### config.mk
export PLATFORM = ihp-sg13g2
export DESIGN_NAME = screen_sequencer
export DESIGN_NICKNAME = d
export VERILOG_FILES = /design/src/rtl/screen_sequencer.sv
export SDC_FILE = /design/constraint.sdc
export NUM_CORES = 1
export LEC_CHECK = 0
export ABC_CLOCK_PERIOD_IN_PS = 3400
export BUFFER_PORTS_ARGS = -buffer_cell sg13g2_buf_2
export CORE_ASPECT_RATIO = 0.9
export CORE_MARGIN = 24
export CORE_UTILIZATION = 63
export CTS_BUF_LIST = sg13g2_buf_4 sg13g2_buf_8 sg13g2_buf_16
export DETAILED_ROUTE_END_ITERATION = 8
export GPL_ROUTABILITY_DRIVEN = 0
export PLACE_DENSITY = 0.88
export SYNTH_ARGS = -nofsm -noshare
export SYNTH_HDL_FRONTEND = slang
export SYNTH_SLANG_ARGS = --single-unit
### constraint.sdc
create_clock -name iVGA_CLK -period 3.4 [get_ports iVGA_CLK]
set_input_delay 0.34 -clock iVGA_CLK [delete_from_list [all_inputs] [get_ports iVGA_CLK]]
set_output_delay 0.34 -clock iVGA_CLK [all_outputs]
set_load 0.05 [all_outputs]
### src/rtl/screen_sequencer.sv
`default_nettype none
// ============================================================================
// Module   : screen_sequencer
// Function : Game-flow FSM for the wand-tracing VGA game: screen select,
//            latched house, round timer and 4-digit BCD score.
//            Optional macro LEADERBOARD_EN adds the leaderboard screen.
// Revision : 1.0  initial release
// ============================================================================
module screen_sequencer #(
    parameter int LOGO_FRAMES    = 300,
    parameter int READY_FRAMES   = 180,
    parameter int TIMEUP_FRAMES  = 180,
    parameter int FRAMES_PER_SEC = 60,
    parameter int ROUND_SECONDS  = 60
) (
    input  logic        iVGA_CLK,
    input  logic        rst,
    input  logic        vs_n,
    input  logic        start,
    input  logic [3:0]  house_sel,
    input  logic        hit,
    output logic        logo,
    output logic        get_ready,
    output logic        times_up,
    output logic        leaderboard,
    output logic        playing,
    output logic        gryffindor,
    output logic        slytherin,
    output logic        hufflepuff,
    output logic        ravenclaw,
    output logic [15:0] score_bcd,
    output logic [6:0]  time_left
);

    localparam logic [2:0] c_S_LOGO  = 3'd0;
    localparam logic [2:0] c_S_HOUSE = 3'd1;
    localparam logic [2:0] c_S_READY = 3'd2;
    localparam logic [2:0] c_S_PLAY  = 3'd3;
    localparam logic [2:0] c_S_TUP   = 3'd4;
`ifdef LEADERBOARD_EN
    localparam logic [2:0] c_S_LB    = 3'd5;
`endif

    localparam logic [15:0] c_LOGO_LAST  = 16'(LOGO_FRAMES - 1);
    localparam logic [15:0] c_READY_LAST = 16'(READY_FRAMES - 1);
    localparam logic [15:0] c_TUP_LAST   = 16'(TIMEUP_FRAMES - 1);
    localparam logic [15:0] c_SEC_LAST   = 16'(FRAMES_PER_SEC - 1);
    localparam logic [6:0]  c_ROUND      = 7'(ROUND_SECONDS);

    logic        r_vs_q;
    logic        r_start_q;
    logic [2:0]  r_state;
    logic [2:0]  w_next;
    logic [15:0] r_frames;
    logic [15:0] w_limit;
    logic        w_frame_tick;
    logic        w_start_rise;
    logic        w_frame_done;
    logic [3:0]  r_house;
    logic [15:0] r_score;
    logic [15:0] w_score_inc;
    logic        w_carry;
    logic [6:0]  r_time_left;
    logic [3:0]  w_scr;
    logic [3:0]  r_scr;

    assign w_frame_tick = r_vs_q & ~vs_n;
    assign w_start_rise = start & ~r_start_q;

    always_comb begin
        w_limit = 16'd0;
        case (r_state)
            c_S_LOGO:  w_limit = c_LOGO_LAST;
            c_S_READY: w_limit = c_READY_LAST;
            c_S_PLAY:  w_limit = c_SEC_LAST;
            c_S_TUP:   w_limit = c_TUP_LAST;
            default:   w_limit = 16'd0;
        endcase
    end

    // In PLAY this marks the one-second wrap; elsewhere the screen timeout.
    assign w_frame_done = w_frame_tick && (r_frames == w_limit);

    always_ff @(posedge iVGA_CLK) begin
        if (rst) begin
            r_state <= c_S_LOGO;
        end else begin
            r_state <= w_next;
        end
    end

    always_comb begin
        w_next = r_state;
        case (r_state)
            c_S_LOGO:  if (w_frame_done || w_start_rise) w_next = c_S_HOUSE;
            c_S_HOUSE: if (|house_sel) w_next = c_S_READY;
            c_S_READY: if (w_frame_done) w_next = c_S_PLAY;
            // Leave on the same edge that takes time_left to zero.
            c_S_PLAY:  if ((r_time_left == 7'd0) || (w_frame_done && r_time_left == 7'd1))
                           w_next = c_S_TUP;
`ifdef LEADERBOARD_EN
            c_S_TUP:   if (w_frame_done) w_next = c_S_LB;
            c_S_LB:    if (w_start_rise) w_next = c_S_HOUSE;
`else
            c_S_TUP:   if (w_frame_done) w_next = c_S_HOUSE;
`endif
            default:   w_next = c_S_LOGO;
        endcase
    end

    always_comb begin
        w_scr    = 4'b0000;
        w_scr[3] = (r_state == c_S_LOGO);
        w_scr[2] = (r_state == c_S_READY);
        w_scr[1] = (r_state == c_S_PLAY);
        w_scr[0] = (r_state == c_S_TUP);
    end

    always_ff @(posedge iVGA_CLK) begin
        if (rst) begin
            r_scr <= 4'b1000;
        end else begin
            r_scr <= w_scr;
        end
    end

`ifdef LEADERBOARD_EN
    logic r_lb;
    always_ff @(posedge iVGA_CLK) begin
        if (rst) begin
            r_lb <= 1'b0;
        end else begin
            r_lb <= (r_state == c_S_LB);
        end
    end
    assign leaderboard = r_lb;
`else
    assign leaderboard = 1'b0;
`endif

    always_comb begin
        w_score_inc = r_score;
        w_carry     = (r_score != 16'h9999);
        for (int i = 0; i < 4; i++) begin
            if (w_carry) begin
                if (r_score[4*i +: 4] == 4'd9) begin
                    w_score_inc[4*i +: 4] = 4'd0;
                end else begin
                    w_score_inc[4*i +: 4] = r_score[4*i +: 4] + 4'd1;
                    w_carry               = 1'b0;
                end
            end
        end
    end

    always_ff @(posedge iVGA_CLK) begin
        if (rst) begin
            r_vs_q      <= 1'b1;
            r_start_q   <= 1'b0;
            r_frames    <= 16'd0;
            r_house     <= 4'b0000;
            r_score     <= 16'h0000;
            r_time_left <= 7'd0;
        end else begin
            r_vs_q    <= vs_n;
            r_start_q <= start;
            if (w_next != r_state) begin
                r_frames <= 16'd0;
            end else if (w_frame_done && r_state == c_S_PLAY) begin
                r_frames <= 16'd0;
            end else if (w_frame_tick) begin
                r_frames <= r_frames + 16'd1;
            end
            if (r_state == c_S_HOUSE && |house_sel) begin
                // r_house is {ravenclaw, hufflepuff, slytherin, gryffindor}
                if (house_sel[0])      r_house <= 4'b0001;
                else if (house_sel[1]) r_house <= 4'b0010;
                else if (house_sel[2]) r_house <= 4'b0100;
                else                   r_house <= 4'b1000;
                r_score     <= 16'h0000;
                r_time_left <= c_ROUND;
            end
            if (r_state == c_S_PLAY) begin
                if (hit) r_score <= w_score_inc;
                if (w_frame_done && r_time_left != 7'd0) r_time_left <= r_time_left - 7'd1;
            end
        end
    end

    assign logo       = r_scr[3];
    assign get_ready  = r_scr[2];
    assign playing    = r_scr[1];
    assign times_up   = r_scr[0];
    assign gryffindor = r_house[0];
    assign slytherin  = r_house[1];
    assign hufflepuff = r_house[2];
    assign ravenclaw  = r_house[3];
    assign score_bcd  = r_score;
    assign time_left  = r_time_left;

endmodule
`default_nettype wire

==> results of run 1 <==
## registers in the layout, summed over array words and instances, names as in the netlist
name / cells
score_bcd: 16
r_house: 4
r_frames: 16
time_left: 7
r_vs_q: 1
r_scr: 4
r_start_q: 1
r_state: 3
## cells in the final DEF, fill, tap and decap left out, types with 13 or more instances in the layout
cell      netlist  routed
dfrbpq_1       52      52
a21oi_1        33      33
nor2_2         13      13
nand2_1        23      23
nor3_1         18      18
o21ai_1        19      19
inv_1          12      16
buf_2           3      39
nor2_1         29      29
tiehi           1      52
## cell families after synthesis
family,count (synthesis),synth area share (%)
AOI/OAI and AO/OA,63,11.3
buffers and inverters,26,4.65
other,2,0.264
xor gates and xnor gates,23,6.07
muxes,2,0.693
and+or+nand+nor,176,30.7
DFF,52,46.3
## metal layers
metal   routed length [um]  track usage, %  vias to the layer above  share of wire, %
Metal3                4560            11.1                       71                46
Metal2                5000            17.6                     1135                50
Metal1                   -               -                     1380                 -
Metal4                 403          0.0713                        0               4.0
Metal5                   0               0                        -                 0
## worst max-delay path, cell delays in order, from the launching register on
cell	delay [ps]
dfrbpq_1	260
buf_1	190
xnor2_1	90
nor3_1	120
a21o_1	180
nand4_1	220
a22oi_1	270
buf_1	270
nor2_2	80
## final cells by class
| class | instances | share of cell area [%] |
|---|---|---|
| inverter | 12 | 1.04 |
| clock inverter | 4 | 0.348 |
| tie | 53 | 6.14 |
| timing repair buffer | 50 | 6.92 |
| sequential | 52 | 40.7 |
| multi-input combinational | 264 | 42.8 |
| clock buffer | 9 | 2.09 |
## final timing paths
check                  endpoint  depth (start not counted)
hold / removal    score_bcd[13]                          2
setup / recovery   r_frames[15]                          8
setup reg to reg   r_frames[15]                          8
hold reg to reg      r_house[3]                          2
## power by group
group | switching (mW) | internal [mW] | total, mW
logic | 0.0673 | 0.0311 | 0.0985
clock network | 0.135 | 0.101 | 0.236
registers | 0.00675 | 0.836 | 0.842
total | 0.209 | 0.968 | 1.18
==> impl_results.md, run 1 <==
* Worst endpoint required time at ~3500 ps
* Vias/cell at around 5.8
* Lkg Pwr at 148 nW
* FP Rows at 22
* Initial cell density of the core at around two thirds
* Clock Skew at slightly below 9 ps
* Finished Layout Cells at approximately 440
* Via count at 2586
* Buffers on Ports at 39
* Full die area at roughly 20000 sq um
* Resized Gates After CTS at 0
* Setup bufs post-CTS at 0
* First-pass GRT wire length at ~16000 um
* Critical Path Source Type: register
* Synth warn at 1
* DR DRC count at 0
* Area leader, netlist: dfrbpq_1
* Area contributors post-synth: dfrbpq_1 46%, a21oi_1 5.4%, nor2_1 3.8%
* Mapped Cells at about 340
* Rel. slew slack at between 80 and 90%
* DRT iter0 DRCs at ~160
* Post-synth cell types at 37
* Final ANT Viol Nets at 0
* CTS Hold Bufs at 0
* Crit path DAT at roughly 1900 ps
* Placed Cells at approximately 430
* Root buffer cell: buf_4
* Nets at 451
* Fillers at ~370
* Crit path time final at between 1500 and 2000 ps
* Seq. cell area at between 2000 and 3000 sq um
* Design Area, Final at about 6300 sq um
* GRT overflow at 0
* Crit Path Class: reg -> reg
* Setup tns final at 0 ps
* Critical Path Source: r_state[1]
* Maxcap violations at 0
* Final setup fails at 0
* Worst hold slack at between 200 and 250 ps
* Synth top area share at about 46%
* Pins over their fanout limit at 0
* Initial antenna violation count at 0
* Synth Cell Area at 5500 sq um
* H-tree depth at 3
* Seq/Total Area, Yosys at between 40% and 50%
* CP max FO at 8
* CTS tree: done
* Largest net degree at the start of global routing at 9
* Core area at approximately 8200 sq um
* Vias in the first global route at 2662
* Gr usage total at under 10%
* Hpwl dp at about 7800 um
* Hold path start: rst
* Area growth, synth to finish at 13.9%
* Max Clk Rate at about 550 MHz
* CTS max path bufs at 2
* Run status: finished clean
* Placed cell areas at 6110 sq um
* Max-slew violation count at 0
* Area occupied by multi-input gates at around 2700 sq um
* Count leader, synth: dfrbpq_1
* Syn avg cell area at approximately 16 sq um
* Ys flop type: dfrbpq_1
* N_diodes at 0
* Drt pass-1 iters at 4
* CTS buffer count at 9
* Final worst-path cycle share at between 50% and 60%
* Setup slack at placement at around 1600 ps
* Final worst setup slack at between 1500 and 2000 ps
* R2r startpoint: r_state[1]
* Die X at around 150 um
* Chip height at around 140 um
* Power Dens Cells at around 190 nW/um^2
* Flop2flop setup slack at 1590 ps
* #FFs+latches synth at 52
* Final hold vios at 0
* Hold Crit Class: in -> reg
* Clock transition at path regs at roughly 50 ps
* Top post-synthesis cells by count: 52 x dfrbpq_1, 33 x a21oi_1, 29 x nor2_1, 23 x nand2_1, 19 x o21ai_1
* Setup crit end kind: register
* Tapcells at 0
* Worst-Margin Slew at 455 ps
* Io pins at 41
* Max VDD drop at around 2.1 mV
* Total Power at around 1.2 mW
* Layout cell share with drive strength beyond 1 at 15.3%
* RSZ-0062 raised after global routing: no
* Fin util at 76.6%
* Wire per inst at between 20 and 25 um
* TritonCTS Sinks at 52
* Worst-Skew Late Latency at around 240 ps
* Final WL at roughly 10000 um
Note: power is estimated with default switching activity, not from simulation.
==> run 2: changes to the inputs <==
- ABC_CLOCK_PERIOD_IN_PS: 3400 -> 1700
- CORE_UTILIZATION: 63 -> 58
- PLACE_DENSITY: 0.88 -> 0.81
- clock period: 3.4 -> 1.7 ns (I/O delays scaled with it)
==> run 2 against run 1 <==
- sequential power grew 100%
- flip-flop and latch count is the same
- worst hold slack got worse by 140 ps
==> impl_results.md, run 2 (synthesis gave the netlist of run 1 again) <==
* Run status: finished clean
* Initial antenna violation count at 0
* Slowest CP cell: dfrbpq_1
* Worst endpoint required time at approximately 1800 ps
* Max VDD drop at approximately 2.8 mV
* CTS max path bufs at 2
* First-pass GRT wire length at around 16000 um
* Buffers on Ports at 39
* Setup bufs post-CTS at 0
* Crit path largest cell delay at slightly below 300 ps
* DR DRC count at 0
* Max-slew violation count at 0
* Vias/cell at around 5.7
* Clock transition at path regs at roughly 50 ps
* Setup crit end kind: register
* N_diodes at 0
* Maxcap violations at 0
* Die X at approximately 150 um
* DRT iter0 DRCs at a little under 200
* Area growth, synth to finish at 15.0%
* Clock Skew at ~9.2 ps
* Family with the most delay on the worst path: simple AND/OR/NAND/NOR gates
* Hold Crit Class: in -> reg
* Critical path buffers and inverters at 1
* RSZ-0062 raised after global routing: no
* Worst-Margin Slew at approximately 280 ps
* CTS Hold Bufs at 0
* Chip height at approximately 140 um
* Largest net degree at the start of global routing at 9
* Wire per inst at 21.2 um
* Final worst-path cycle share at 90.9%
* Layout cell share with drive strength beyond 1 at between 10% and 20%
* Final WL at between 9000 and 10000 um
* FP Rows at 23
* Gr usage total at under 10%
* Max Clk Rate at approximately 650 MHz
* Power Dens Cells at between 300 and 400 nW/um^2
* Io pins at 41
* Vias in the first global route at approximately 2700
* CTS tree: done
* Final setup fails at 0
* Via count at 2590
* Full die area at around 21000 sq um
* Pins over their fanout limit at 0
* Worst-Skew Late Latency at about 240 ps
* CTS buffer count at 9
* Final ANT Viol Nets at 0
* Rel. slew slack at between 80% and 90%
* Final worst setup slack at between 150 and 200 ps
* CP max FO at 8
* Crit path DAT at roughly 1700 ps
* Resized Gates After CTS at 0
* Drt pass-1 iters at 4
* Hpwl dp at about 7700 um
* TritonCTS Sinks at 52
* Critical path, cell by cell: buf_1, and2_1, o21ai_1, a221oi_1, nand3_1, nor2_1, nor3_1
* Setup tns final at 0 ps
* Final hold vios at 0
* Total Power at 2.35 mW
* Initial cell density of the core at about three fifths
* Crit path time final at approximately 1500 ps
* Lkg Pwr at around 180 nW
* Setup slack at placement at about 180 ps
* Nets at between 400 and 500
* H-tree depth at 3
* Core area at 8890 sq um
* Root buffer cell: buf_4
* Most frequent cells in the layout: 52 x dfrbpq_1, 52 x tiehi, 39 x buf_2
* Tapcells at 0
* Crit Path Class: reg -> reg
* Critical Path Source Type: register
* GRT overflow at 0
[run 2: changes by cell type in the layout (fill, tap and decap cells not counted)]
cell,before,now
buf_4,9,10
buf_1,11,17
[run 2: power breakdown]
part	internal [mW]	switching, mW	total (mW)
Combinational	0.0634	0.132	0.195
Sequential	1.67	0.0146	1.69
Clock	0.202	0.262	0.464
[run 2: layout make-up]
type	count	area, sq um
Timing Repair Buffer	57	492
Sequential cell	52	2550
Inverter	12	65.3
Tie cell	53	385
Multi-Input combinational cell	264	2680
Clock inverter	4	21.8
Fill cell	461	2570
Clock buffer	9	131
[run 2: routing by layer]
| metal | routed length, um | track usage (%) | vias to the layer above | part of all wire (%) |
|---|---|---|---|---|
| Metal1 | - | - | 1393 | - |
| Metal2 | 4660 | 14.5 | 1151 | 49 |
| Metal3 | 4650 | 11.7 | 46 | 49 |
| Metal4 | 271 | 0.323 | 0 | 2.8 |
| Metal5 | 0 | 0 | - | 0 |
[run 2: final timing paths]
kind / from / end / slack [ps] / cells past startpoint
max: r_state[1] / r_frames[2] / 150 / 7
min: start / r_start_q / 90 / 2
max reg2reg: r_state[1] / r_frames[2] / 150 / 7
min reg2reg: score_bcd[11] / score_bcd[11] / 300 / 1
[run 2: per-stage QoR]
stage | cells | area (sq um) | util (%) | hold WS, ps
after floorplan | 395 | 5870 | - | 260
after global placement | 437 | 6160 | 69.3 | 281
after detailed placement | 437 | 6160 | 69.3 | 296
after CTS | 450 | 6310 | 71.0 | 80.0
after global routing | 451 | 6320 | 71.1 | 72.0
final | 451 | 6320 | 71.1 | 92.8
==> run 3: changes to the inputs <==
- CORE_MARGIN: 24 -> unset
- CORE_UTILIZATION: 58 -> 60
- CTS_BUF_LIST: sg13g2_buf_4 sg13g2_buf_8 sg13g2_buf_16 -> sg13g2_buf_4 sg13g2_buf_8
- PLACE_DENSITY: 0.81 -> 0.84
==> run 3 against run 2 <==
- setup slack better by 25 ps
- sequential power about the same
- flip-flop and latch count unchanged
- clock power up 2%
- die area down 19%
- highest routed layer is now Metal5
==> impl_results.md, run 3 (synthesis gave the netlist of run 1 again) <==
* Run status: finished clean
* Pins over their fanout limit at 0
* RSZ-0062 raised after global routing: no
* Rel. slew slack at between 80% and 90%
* Setup tns final at 0 ps
* Max-slew violation count at 0
* Via count at around 2600
* Io pins at 41
* GRT overflow at 0
* Resized Gates After CTS at 0
* Crit Path Class: reg -> reg
* Setup crit end kind: register
* Wire length on Metal2 at approximately 5000 um
* Clock transition at path regs at 50 ps
* Nets at 459
* Final setup fails at 0
* DRT iter0 DRCs at 118
* Worst-Margin Slew at around 300 ps
* Gr usage total at under 10%
* Crit path DAT at approximately 1600 ps
* Maxcap violations at 0
* Metal4 wire length at approximately 290 um
* CTS max path bufs at 2
* Power Dens Cells at between 300 and 400 nW/um^2
* Area growth, synth to finish at 15.0%
* H-tree depth at 3
* Die X at around 140 um
* CTS tree: done
* FP Rows at 23
* Slowest CP cell: dfrbpq_1
* TritonCTS Sinks at 52
* DR DRC count at 0
* CTS buffer count at 9
* Most used cell, CP: buf_1
* Final hold vios at 0
* N_diodes at 0
* Final worst-path cycle share at around nine tenths
* Initial cell density of the core at a little over three fifths
* Family with the most delay on the worst path: compound AO/OA/AOI/OAI gates
* Worst hold slack at 91.9 ps
* Max VDD drop at 3.36 mV
* Critical Path Source Type: register
* Max Clk Rate at roughly 660 MHz
* Root buffer cell: buf_4
* Full die area at about 17000 sq um
* Chip height at ~130 um
* Hpwl dp at ~7600 um
* Most frequent cells in the layout: 52 x dfrbpq_1, 52 x tiehi, 39 x buf_2
* Total Power at approximately 2.4 mW
* Buffers on Ports at 39
* Critical path, cell by cell: buf_1, xor2_1, o21ai_1, a21o_1, nand4_1, a22oi_1, buf_1, nor2_2
* Largest net degree at the start of global routing at 9
* Fillers at between 400 and 500
* Layout cell share with drive strength beyond 1 at between 10% and 20%
* Final WL at 9640 um
* Final ANT Viol Nets at 0
* DR top layer: Metal5
* Setup bufs post-CTS at 0
* Crit path time final at 1520 ps
* Initial antenna violation count at 0
* CP max FO at 7
* Worst endpoint required time at around 1800 ps
* Lkg Pwr at 176 nW
* Vias/cell at 5.81
* First-pass GRT wire length at between 15000 and 20000 um
* Clock Skew at between 8 and 9 ps
* Vias in the first global route at about 2700
* CTS Hold Bufs at 0
* Critical path buffers and inverters at 2
* Hold Crit Class: in -> reg
* Drt pass-1 iters at 4
* Crit path largest cell delay at 230 ps
* Metal3 wire length at 4320 um
* Tapcells at 0
* Core area at approximately 8700 sq um
* Wire per inst at between 20 and 25 um
* Worst-Skew Late Latency at approximately 240 ps
-- run 3: changes by cell type in the layout (fill, tap and decap cells not counted), sizes merged --
cell  delta
buf      +1
-- run 3: final cells by class --
cell class	instances	area (sq um)	area share, %
tie cells	53	385	6.08
clock buffers	9	131	2.07
inverters	12	65.3	1.03
flip-flops and latches	52	2550	40.3
clock inverters	4	21.8	0.344
multi-input cells	264	2680	42.4
repair buffers	58	492	7.78
-- run 3: metal layers --
metal | track usage [%] | up-vias
Metal2 | 19.8 | 1173
Metal4 | 0.0807 | 2
Metal5 | 0 | -
Metal3 | 13.3 | 53
Metal1 | - | 1399
-- run 3: through the flow --
stage	cell area [sq um]	util (%)	worst slack, ps	cells
global route	6320	72.5	90.6	452
global placement	6170	70.8	302	439
floorplan	5870	-	360	395
CTS	6320	72.5	199	452
detailed placement	6170	70.8	220	439
finish	6320	72.5	179	452
-- run 3: report_power, final --
part / switching, mW / internal, mW
combinational: 0.134 / 0.0645
sequential: 0.0142 / 1.67
clock: 0.268 / 0.202
-- run 3: final timing paths --
| check | endpoint | depth (start not counted) | from | slack (ps) |
|---|---|---|---|---|
| max | r_frames[15] | 8 | r_state[1] | 180 |
| min reg2reg | r_house[0] | 2 | r_house[0] | 310 |
| max reg2reg | r_frames[15] | 8 | r_state[1] | 180 |
| min | r_start_q | 2 | start | 90 |
